`src/rtl/sincronizador_filtro.sv`:
```
// rtl/sincronizador_filtro.sv - multi-bit synchroniser with per-bit glitch filter and edge pulses
// Optional edge pulse outputs: SINCRONIZADOR_EDGE_EN

module sincronizador_filtro #(
  parameter int   WIDTH  = 4,
  parameter int   STAGES = 2,
  parameter int   FILTER = 3,
  parameter logic INIT   = 1'b0
) (
  input  logic             clkRx,
  input  logic             rst,
  input  logic [WIDTH-1:0] dataAsync,
  output logic [WIDTH-1:0] dataSync,
  output logic [WIDTH-1:0] rise,
  output logic [WIDTH-1:0] fall
);

  localparam logic [WIDTH-1:0] INIT_VEC = {WIDTH{INIT}};
  localparam logic [3:0]       CNT_LAST = 4'(FILTER - 1);

  // Synchroniser chain: stage 0 samples the pad, last stage is the raw synchronised bit.
  logic [STAGES-1:0][WIDTH-1:0] chain_q, chain_d;
  logic [WIDTH-1:0]             sr;

  // Filter state: one 4-bit run-length counter per channel plus the filtered output.
  logic [WIDTH-1:0][3:0] cnt_q, cnt_d;
  logic [WIDTH-1:0]      data_sync_q, data_sync_d;

  assign sr       = chain_q[STAGES-1];
  assign dataSync = data_sync_q;

  // Plain shift through the chain, no logic between stages.
  always_comb begin
    chain_d = {chain_q[STAGES-2:0], dataAsync};
  end

  // Chain registers, every stage cleared to the INIT value on reset.
  always_ff @(posedge clkRx or posedge rst) begin
    if (rst) begin
      chain_q <= {STAGES{INIT_VEC}};
    end else begin
      chain_q <= chain_d;
    end
  end

  // Per-bit filter: count consecutive samples that differ from the output; a sample
  // matching the output discards the run, and reaching FILTER samples commits it.
  always_comb begin
    cnt_d       = cnt_q;
    data_sync_d = data_sync_q;
    for (int i = 0; i < WIDTH; i++) begin
      if (sr[i] == data_sync_q[i]) begin
        cnt_d[i] = 4'd0;
      end else if (cnt_q[i] == CNT_LAST) begin
        data_sync_d[i] = sr[i];
        cnt_d[i]       = 4'd0;
      end else begin
        cnt_d[i] = cnt_q[i] + 4'd1;
      end
    end
  end

  // Filter registers; reset abandons any count in progress.
  always_ff @(posedge clkRx or posedge rst) begin
    if (rst) begin
      cnt_q       <= '0;
      data_sync_q <= INIT_VEC;
    end else begin
      cnt_q       <= cnt_d;
      data_sync_q <= data_sync_d;
    end
  end

`ifdef SINCRONIZADOR_EDGE_EN
  logic [WIDTH-1:0] update;
  logic [WIDTH-1:0] rise_q, rise_d;
  logic [WIDTH-1:0] fall_q, fall_d;

  // Edge pulses are registered on the same edge as the output update, so they
  // line up with the new dataSync value and last one cycle by construction.
  always_comb begin
    update = '0;
    for (int i = 0; i < WIDTH; i++) begin
      update[i] = (sr[i] != data_sync_q[i]) && (cnt_q[i] == CNT_LAST);
    end
    rise_d = update & sr;
    fall_d = update & ~sr;
  end

  // Edge pulse registers.
  always_ff @(posedge clkRx or posedge rst) begin
    if (rst) begin
      rise_q <= '0;
      fall_q <= '0;
    end else begin
      rise_q <= rise_d;
      fall_q <= fall_d;
    end
  end

  assign rise = rise_q;
  assign fall = fall_q;
`else
  assign rise = '0;
  assign fall = '0;
`endif

endmodule

```
`config.mk`:
```
export PLATFORM = ihp-sg13g2
export DESIGN_NAME = sincronizador_filtro
export DESIGN_NICKNAME = d
export VERILOG_FILES = /design/src/rtl/sincronizador_filtro.sv
export SDC_FILE = /design/constraint.sdc
export NUM_CORES = 1
export LEC_CHECK = 0
export BUFFER_PORTS_ARGS = -buffer_cell sg13g2_buf_2
export CORE_MARGIN = 20
export CORE_UTILIZATION = 55
export CTS_CLUSTER_SIZE = 7
export DETAILED_ROUTE_END_ITERATION = 6
export PLACE_DENSITY = 0.8
export SLEW_MARGIN = 10
export SYNTH_ARGS = -nofsm -noshare
export SYNTH_HDL_FRONTEND = slang
export SYNTH_SLANG_ARGS = --single-unit
```
`constraint.sdc`:
```
create_clock -name clkRx -period 1 [get_ports clkRx]
set_input_delay 0.2 -clock clkRx [delete_from_list [all_inputs] [get_ports clkRx]]
set_output_delay 0.2 -clock clkRx [all_outputs]
set_load 0.05 [all_outputs]
```
; After elaboration in Yosys (flattened, before gate mapping)
; Index checks and enable logic that the tools add are counted.
[classes]
n_addsub = 4
multipliers = 0
div = 0
n_lt_le_gt_ge = 0
n_eq_ne = 8
shift = 0
mux = 8
bitwise = 4
reduce_logical = 4
[op_table]
columns = op, count
row1 = $mux W4, 8
row2 = $add A4 B1 Y4 const B, 4
row3 = $eq A4 B2 Y1 const B, 4
row4 = $reduce_and A2 Y1, 4
row5 = $eq A1 B1 Y1, 4
row6 = $not A1 Y1, 4
[word_totals]
reg_bits = 28
latch_bits = 0
ramBits = 0
rom_bits = 0
input_bits = 6
out_inout_bits = 12
wordCells = 38
memories = 0

; Logic depth before layout (Yosys ltp)
; Gate-level depths: netlist of the first run.
[logic_depth]
depth_word = 3
depth_mapped = 3
depth_no_buf = 3

; Worst setup path before layout of the first run
; OpenSTA, ideal clock, no wires.
[synth_path]
path_kind = reg-to-reg
from = reg data_sync_q[0], in the netlist dataSync[0]
to = reg cnt_q[0] (netlist name)
setup_ns = 0.122
t_arrival_ns = 0.655
t_required_ns = 0.878
setup_slack_ns = 0.223
path_stages_with_launch = 4
path_buffers = 0
synth_period_minus_slack_ns = 0.777
path_cell_list = dfrbpq_1 > xnor2_1 > a21oi_1 > nor2b_1
[synth_rtl]
columns = element, line
row1 = from (decl), 27  ; logic [WIDTH-1:0] data_sync_q, data_sync_d;
row2 = from (signal assigned), 70  ; data_sync_q <= data_sync_d;
row3 = to (signal assigned), 69  ; cnt_q <= cnt_d;
row4 = to (decl), 26  ; logic [WIDTH-1:0][3:0] cnt_q, cnt_d;

; Worst setup path in the final report of the first run
[layout_path]
from = reg data_sync_q[0], in the netlist dataSync[0]
to = out dataSync[0]
[layout_rtl]
columns = element, line
row1 = to (decl), 13  ; output logic [WIDTH-1:0] dataSync,
; No word-level cell between the ends.

==> flow_summary.json, run 1 <==
{
  "synth_top_area_share_pct": 64.3,
  "worst_slew_pin_slew_ns": 0.214,
  "cts.sink_count": 28,
  "hold_violations": 0,
  "clk_pin_slew_worst_paths_ns": 0.07,
  "number_of_cells_traversed_by_the_worst_register_to_register_path": 3,
  "initial_core_util_pct": 60.7,
  "critical_path_cell_list": "buf_2",
  "final.min_clock_period_ns": 0.789,
  "fin_setup_tns_ns": 0,
  "postRouteAntennaNets": 0,
  "critical_path.max_stage_delay_ns": 0.23,
  "cts.hold.buffers_added": 0,
  "multi_input_area_um2": 689,
  "yosys_warnings": 1,
  "htree_num_levels": 2,
  "die_area_um2": 10500,
  "synth_most_common_cell": "sg13g2_dfrbpq_1",
  "cp_max_fanout": 3,
  "antenna_found_initial": 0,
  "yosys_register_bits": 28,
  "power.density_nw_per_um2": 1330,
  "synthDistinctLibCells": 16,
  "die_height_um": 102,
  "post_cts.repair.setup_buffers": 0,
  "worstSkewPairLatency_ns": 0.20,
  "worst-path-buf-inv": 1,
  "gr-total-overflow": 0,
  "post_synth_inst_count": 102,
  "drt_pre_antenna_iters": 4,
  "grtUsagemetal2_pct": 9.57,
  "fillCellCount": 171,
  "grt.metal4_usage_pct": 0,
  "pin_count_of_the_biggest_net_entering_global_routing": 9,
  "coreArea_um2": 3510,
  "ir_drop_mv": 7.89,
  "clock_tree.buffer_depth": 2,
  "share_of_synthesized_cell_area_in_and_or_nand_and_nor_gates_pct": 17.4,
  "finalWeightedCongestion": 0.489,
  "grt_first_pass_wirelength_um": 4300,
  "cts_made_buffers": 5,
  "fin_total_pwr_mw": 3.07,
  "worst_hold_path_type": "in -> reg",
  "synth_comb_area_leader": "simple AND/OR/NAND/NOR gates",
  "min_to": "chain_d[6]",
  "drv_slew": 0,
  "ys_top_cells_by_area": "sg13g2_dfrbpq_1, sg13g2_xor2_1, sg13g2_a21oi_1",
  "metal3_grt_util_pct": 6.02,
  "finClkSkew_ns": 0.00331,
  "clock_tree.root_cell": "sg13g2_buf_2",
  "worst_reg2reg_endpoint": "dataSync[2]",
  "synth_compound_gate_area_share_pct": 3.40,
  "top_usage_layer": "Metal2",
  "drive_above_1_share_pct": 23.5,
  "place.detailed.hpwl_um": 1980,
  "floorplan.tapcells": 0,
  "p_leak_nw": 86.0,
  "cts_tree": "done",
  "final.period_utilization_pct": 78.9,
  "drt_drc_violations_left": 0,
  "numPortBuffers": 9,
  "area_overhead_of_the_layout_relative_to_synthesis_pct": 8.51,
  "synth.avg_cell_area_um2": 20.9,
  "grt_pass1_vias": 732,
  "relSlewSlack_pct": 91.5,
  "outcome": "finished clean",
  "cap_violations": 0,
  "synth_sequential_area_ratio_pct": 64.3,
  "routedWlPerCell_um": 21.1,
  "r2r-start": "cnt_q[9]",
  "holdCritStartpoint": "dataAsync[2]",
  "timing.fmax_mhz": 1270,
  "synthXorXnorAreaFrac_pct": 8.17,
  "worst-setup-path-type": "reg -> out",
  "grt_util_all_layers_pct": 3.78,
  "cell_type_contributing_the_most_total_cell_area_after_synthesis": "sg13g2_dfrbpq_1",
  "critPathTopFamily": "flip-flops",
  "timing.critical_path.slowest_stage_cell": "sg13g2_dfrbpq_1",
  "cp.required_ns": 0.80,
  "finalNetCount": 127,
  "antenna-diode-count": 0,
  "synth.area.mux_share_pct": 3.40,
  "die_x_um": 102,
  "rsz0062_at_grt": "false",
  "synth_ff_type": "sg13g2_dfrbpq_1",
  "worstSetupEndpointType": "output pin",
  "count_of_endpoints_failing_setup_in_the_final_report": 0,
  "hold-path-cell-count": 1,
  "cts_resized": 0,
  "routed-via-count": 654,
  "detail_route.wirelength_um": 2510,
  "pin_count": 18,
  "syn-cell-area_um2": 2130,
  "initial_detailed_routing_violation_count": 25,
  "kind_of_launch_point_of_the_worst_setup_path": "flop",
  "critical_path_arrival_ns": 0.59,
  "core.rowCount": 15,
  "regArea_um2": 1370,
  "r2r_slack_ns": 0.30,
  "drv_fanout": 0,
  "vias_per_cell": 5.50
}
## worst register-to-register path: cells and delay by family, from the launching register on
| family | cells | stage delay (ns) |
|---|---|---|
| muxes | 1 | 0.14 |
| and+or+nand+nor | 2 | 0.22 |
| DFF | 1 | 0.23 |
## placed cells by master, fill, tap and decap left out
cell	netlist	routed
sg13g2_buf_1	8	2
sg13g2_a21oi_1	8	8
sg13g2_nor2b_2	4	4
sg13g2_nand2b_1	8	8
sg13g2_nor2b_1	4	4
sg13g2_tielo	1	8
sg13g2_mux2_1	4	4
sg13g2_xor2_1	8	8
sg13g2_dfrbpq_1	28	28
sg13g2_nand2_2	4	4
sg13g2_xnor2_1	4	4
sg13g2_nor2_2	4	4
sg13g2_buf_8	0	2
sg13g2_nand2_1	4	4
sg13g2_nand3_1	4	4
sg13g2_inv_1	1	1
sg13g2_nor2_1	8	8
sg13g2_buf_2	0	14
## layer usage
layer / vias to the layer above / routed length, um
Metal5: - / 0
Metal4: 0 / 6
Metal3: 3 / 1060
Metal2: 284 / 1440
Metal1: 367 / -
## stage by stage
step | area [um^2] | hold slack, ns | utilization [%] | worst slack (ns) | cells
after floorplan | 2180 | 0.184 | - | 0.109 | 109
after global placement | 2270 | 0.184 | 64.6 | 0.198 | 114
after detailed placement | 2270 | 0.186 | 64.6 | 0.191 | 114
after CTS | 2310 | 0.0741 | 65.9 | 0.196 | 119
after global routing | 2310 | 0.0575 | 65.9 | 0.153 | 119
final | 2310 | 0.0836 | 65.9 | 0.211 | 119
## logic make-up after synthesis
family          Yosys count
compound gates            8
other cells               1
mux                       4
simple gates             40
xor+xnor                 12
buf+inv                   9
flops                    28
## flip-flops by register name, indices dropped and copies added (netlist names)
register,count
chain_d,4
cnt_q,16
dataSync,4
sr,4
## worst max-delay path by stage
| stage | cells after the start | slack, ns | endpoint | start |
|---|---|---|---|---|
| after global placement | 3 | 0.20 | cnt_q[0] | rst |
| after detailed placement | 3 | 0.19 | cnt_q[0] | rst |
| after global routing | 1 | 0.15 | dataSync[0] | dataSync[0] |
| after CTS | 1 | 0.20 | dataSync[0] | dataSync[0] |
| final | 1 | 0.21 | dataSync[0] | dataSync[0] |
| after floorplan | 1 | 0.11 | chain_d[4] | rst |
## final cells by class
class | count | share of cell area, %
clock buffer | 5 | 1.96
tie | 8 | 2.51
multi-input combinational | 64 | 29.8
sequential | 28 | 59.3
timing repair buffer | 13 | 6.20
inverter | 1 | 0.235
## report_power, final
part | switching (mW) | total, mW | internal, mW
Sequential | 0.171 | 2.04 | 1.87
Clock | 0.199 | 0.300 | 0.101
Combinational | 0.386 | 0.735 | 0.348
Total | 0.756 | 3.07 | 2.32
Note: power is estimated with default switching activity, not from simulation.
==> run 2, diff against run 1 <==
- clock period: 1 -> 0.8 ns (I/O delays scaled with it)
==> run 2 against run 1 <==
  * Final area down 0.39%
  * Clock-buffer cell count unchanged
  * Combinational power up 26%
  * Utilization down 0.26 points
  * Setup slack worse by 0.16 ns
  * Sequential share of layout area up 0.23 points
  * Power up 26%
  * Register-to-register slack worse by 0.19 ns
  * Final cell count up 0.84%
  * Wire length up 6.3%
  * Die area unchanged
  * Worst hold slack worse by 0.044 ns
==> flow_summary.json, run 2 (synthesized netlist as in run 1, its figures left out) <==
{
  "die_height_um": 102,
  "finalNetCount": 128,
  "htree_num_levels": 2,
  "fin_setup_tns_ns": 0,
  "floorplan.tapcells": 0,
  "r2r-start": "cnt_q[1]",
  "cts.sink_count": 28,
  "final_common_cell": "sg13g2_dfrbpq_1",
  "routed-wl-metal4_um": 13,
  "cp.required_ns": 0.64,
  "max_flop_register": "cnt_q",
  "cap_violations": 0,
  "hold_violations": 0,
  "gr-total-overflow": 0,
  "r2r_slack_ns": 0.11,
  "area_overhead_of_the_layout_relative_to_synthesis_pct": 8.09,
  "relSlewSlack_pct": 93.4,
  "max_ffs_per_register": 16,
  "layout_setup_ws_ns": 0.0534,
  "path_depth": 1,
  "pin_count": 18,
  "timing.critical_path.slowest_stage_cell": "sg13g2_dfrbpq_1",
  "routedWlPerCell_um": 22.2,
  "ir_drop_mv": 7.78,
  "outcome": "finished clean",
  "mostFrequentLayoutCells": "sg13g2_dfrbpq_1, sg13g2_buf_2",
  "critical_path_destination": "dataSync[0]",
  "cts_made_buffers": 5,
  "place.detailed.hpwl_um": 2040,
  "clk_pin_slew_worst_paths_ns": 0.07,
  "critPathTopFamily": "flip-flops",
  "die_area_um2": 10500,
  "number_of_cells_traversed_by_the_worst_register_to_register_path": 3,
  "postRouteAntennaNets": 0,
  "post_cts.repair.setup_buffers": 0,
  "antenna_found_initial": 0,
  "drv_fanout": 0,
  "grt_pass1_vias": 737,
  "clock_tree.buffer_depth": 2,
  "die_x_um": 102,
  "worst_hold_path_type": "in -> reg",
  "initial_core_util_pct": 60.7,
  "dpl_worst_slack_ns": 0.135,
  "metal2_routed_length_um": 1440,
  "routed-via-count": 673,
  "placedInstanceArea_um2": 2250,
  "grt_util_all_layers_pct": 3.88,
  "cts_tree": "done",
  "regArea_um2": 1370,
  "holdCritStartpoint": "dataAsync[1]",
  "cts.hold.buffers_added": 0,
  "kind_of_launch_point_of_the_worst_setup_path": "flop",
  "final.min_clock_period_ns": 0.747,
  "rsz0062_at_grt": "false",
  "timing.fmax_mhz": 1340,
  "detail_route.wirelength_um": 2670,
  "count_of_endpoints_failing_setup_in_the_final_report": 0,
  "antenna-diode-count": 0,
  "finalWeightedCongestion": 0.505,
  "hold-worst-slack_ns": 0.0396,
  "power.density_nw_per_um2": 1670,
  "clock_tree.root_cell": "sg13g2_buf_2",
  "core.rowCount": 15,
  "worst_slew_pin_slew_ns": 0.165,
  "worstSetupEndpointType": "output pin",
  "numPortBuffers": 9,
  "worst_reg2reg_endpoint": "dataSync[0]",
  "critical_path_arrival_ns": 0.59,
  "final.period_utilization_pct": 93.3,
  "final_design_area_no_fill_um2": 2300,
  "fin_total_pwr_mw": 3.86,
  "multi_input_area_um2": 689,
  "worst-setup-path-type": "reg -> out",
  "p_leak_nw": 89.0,
  "drive_above_1_share_pct": 24.2,
  "finClkSkew_ns": 0.00225,
  "critPathLaunch": "dataSync[0]",
  "worstSkewPairLatency_ns": 0.20,
  "initial_detailed_routing_violation_count": 41,
  "pin_count_of_the_biggest_net_entering_global_routing": 9,
  "wire_length_on_metal3_um": 1220,
  "drt_pre_antenna_iters": 3,
  "vias_per_cell": 5.61,
  "worst-path-buf-inv": 1,
  "fillCellCount": 160,
  "grt_first_pass_wirelength_um": 4320,
  "drv_slew": 0,
  "drt_drc_violations_left": 0,
  "critical_path.max_stage_delay_ns": 0.22,
  "cts_resized": 0,
  "coreArea_um2": 3510,
  "critical_path_cell_list": "buf_2",
  "cp_max_fanout": 3
}
## run 2: per-stage QoR
stage,utilization (%),instances
3_5_place_dp,64.0,115
2_1_floorplan,-,109
4_1_cts,65.3,120
6_report,65.6,120
3_3_place_gp,64.0,115
5_1_grt,65.6,120
## run 2: area by class of cell
cell class / instances / area share, %
inverter: 1 / 0.315
sequential: 28 / 59.5
timing repair buffer: 14 / 5.75
tie: 8 / 2.52
multi-input combinational: 64 / 29.9
clock buffer: 5 / 1.97
## run 2: routing by layer
metal   GRT usage, %  up-vias  share of wire, %
Metal3          6.22        4                46
Metal4             0        0              0.49
Metal5             0        -                 0
Metal1             -      370                 -
Metal2          9.75      299                54
## run 2: worst min-delay path by stage
stage,end,slack [ns],cells past startpoint
finish,chain_d[5],0.04,1
global route,chain_d[5],0.01,1
CTS,chain_d[5],0.03,1
detailed placement,sr[2],0.19,0
global placement,sr[2],0.18,0
floorplan,sr[0],0.18,0
## run 2: power by group
| group | switching, mW | internal, mW |
|---|---|---|
| registers | 0.221 | 2.33 |
| logic | 0.473 | 0.450 |
| clock network | 0.255 | 0.126 |
==> run 3, diff against run 2 <==
- MAX_ROUTING_LAYER: unset -> Metal4
==> run 3 against run 2 <==
  * Worst hold slack worse by 0.0032 ns
  * Power is essentially flat
  * Global-route usage grew 1.5 points
  * Largest power group unchanged
  * Sequential power is essentially flat
  * Sequential share of layout area stayed put
  * Register-to-register slack is essentially flat
==> flow_summary.json, run 3 (synthesized netlist as in run 1, its figures left out) <==
{
  "outcome": "finished clean",
  "gr-total-overflow": 0,
  "mostFrequentLayoutCells": "sg13g2_dfrbpq_1, sg13g2_buf_2",
  "worstSetupEndpointType": "output pin",
  "die_area_um2": 10500,
  "drt_drc_violations_left": 0,
  "floorplan.tapcells": 0,
  "place.detailed.hpwl_um": 2040,
  "worstSkewPairLatency_ns": 0.20,
  "cp_max_fanout": 3,
  "hold-path-cell-count": 1,
  "relSlewSlack_pct": 93.4,
  "critical_path.max_stage_delay_ns": 0.22,
  "cts.sink_count": 28,
  "drt_pre_antenna_iters": 3,
  "die_height_um": 102,
  "postRouteAntennaNets": 0,
  "cp.required_ns": 0.64,
  "clock_tree.buffer_depth": 2,
  "initial_detailed_routing_violation_count": 33,
  "worst-setup-path-type": "reg -> out",
  "drv_fanout": 0,
  "pin_count": 18,
  "antenna_found_initial": 0,
  "detail_route.wirelength_um": 2650,
  "cts_made_buffers": 5,
  "worst_hold_path_type": "in -> reg",
  "metal3_grt_util_pct": 6.29,
  "finalNetCount": 128,
  "worst-path-buf-inv": 1,
  "grtUsagemetal2_pct": 9.61,
  "drv_slew": 0,
  "r2r-start": "cnt_q[1]",
  "grt_util_all_layers_pct": 5.40,
  "finClkSkew_ns": 0.00181,
  "numPortBuffers": 9,
  "critical_path_arrival_ns": 0.59,
  "htree_num_levels": 2,
  "routed-via-count": 666,
  "routedWlPerCell_um": 22.1,
  "die_x_um": 102,
  "area_overhead_of_the_layout_relative_to_synthesis_pct": 8.09,
  "worst_slew_pin_slew_ns": 0.166,
  "count_of_endpoints_failing_setup_in_the_final_report": 0,
  "rsz0062_at_grt": "false",
  "top_usage_layer": "Metal2",
  "clock_tree.root_cell": "sg13g2_buf_2",
  "vias_per_cell": 5.55,
  "grt.metal4_usage_pct": 0,
  "final.period_utilization_pct": 93.8,
  "finalWeightedCongestion": 0.624,
  "antenna-diode-count": 0,
  "initial_core_util_pct": 60.7,
  "final_common_cell": "sg13g2_dfrbpq_1",
  "max_flop_register": "cnt_q",
  "timing.critical_path.slowest_stage_cell": "sg13g2_dfrbpq_1",
  "clk_pin_slew_worst_paths_ns": 0.07,
  "drive_above_1_share_pct": 24.2,
  "cts_tree": "done",
  "final.min_clock_period_ns": 0.750,
  "critical_path_cell_list": "buf_2",
  "fin_setup_tns_ns": 0,
  "hold_violations": 0,
  "grt_first_pass_wirelength_um": 4310,
  "fin_total_pwr_mw": 3.86,
  "kind_of_launch_point_of_the_worst_setup_path": "flop",
  "r2r_slack_ns": 0.11,
  "cap_violations": 0,
  "core.rowCount": 15,
  "coreArea_um2": 3510,
  "pin_count_of_the_biggest_net_entering_global_routing": 9,
  "cts.hold.buffers_added": 0,
  "p_leak_nw": 89.0,
  "power.density_nw_per_um2": 1680,
  "number_of_cells_traversed_by_the_worst_register_to_register_path": 3,
  "min_to": "chain_d[5]",
  "critPathTopFamily": "flip-flops",
  "max_ffs_per_register": 16,
  "timing.fmax_mhz": 1330,
  "grt_pass1_vias": 743,
  "ir_drop_mv": 7.79,
  "holdCritStartpoint": "dataAsync[1]",
  "worst_reg2reg_endpoint": "dataSync[0]",
  "post_cts.repair.setup_buffers": 0
}
[run 3: what timing repair did]
| item | CTS | global route |
|---|---|---|
| endpoints found under the hold margin | 0 | 0 |
| gates resized for setup | 0 | 2 |
| setup endpoints to repair | 0 | 2 |
[run 3: final cells by class]
type | instances | area [um^2]
tie cells | 8 | 58.1
flip-flops and latches | 28 | 1370
clock buffers | 5 | 45.4
multi-input cells | 64 | 689
repair buffers | 14 | 132
fillers | 160 | 1210
inverters | 1 | 7.26
[run 3: layer usage]
| metal | routed length (um) | share of wire (%) |
|---|---|---|
| Metal5 | 0 | 0 |
| Metal4 | 7 | 0.26 |
| Metal3 | 1210 | 45 |
| Metal2 | 1440 | 54 |
[run 3: how the worst max path moves through the flow]
stage                start     endpoint  slack, ns  depth (start not counted)
6_report       dataSync[0]  dataSync[0]       0.05                          1
5_1_grt        dataSync[2]  dataSync[2]      0.004                          1
4_1_cts        dataSync[1]  dataSync[1]       0.04                          1
3_5_place_dp     cnt_q[13]  dataSync[3]       0.14                          3
3_3_place_gp      cnt_q[1]  dataSync[0]       0.15                          3
2_1_floorplan  dataSync[0]     cnt_q[0]       0.02                          3
[run 3: metrics by stage]
| step | worst slack [ns] | util, % | area, um^2 | hold slack [ns] | std cells |
|---|---|---|---|---|---|
| final | 0.0500 | 65.6 | 2300 | 0.0364 | 120 |
| after global routing | 0.00423 | 65.6 | 2300 | 0.0110 | 120 |
| after CTS | 0.0403 | 65.3 | 2290 | 0.0288 | 120 |
| after detailed placement | 0.135 | 64.0 | 2250 | 0.191 | 115 |
| after global placement | 0.145 | 64.0 | 2250 | 0.184 | 115 |
| after floorplan | 0.0226 | - | 2180 | 0.184 | 109 |
[run 3: power by group]
| part | switching (mW) | total (mW) | internal, mW |
|---|---|---|---|
| Sequential | 0.220 | 2.55 | 2.33 |
| Combinational | 0.473 | 0.923 | 0.450 |
| Clock | 0.257 | 0.383 | 0.126 |
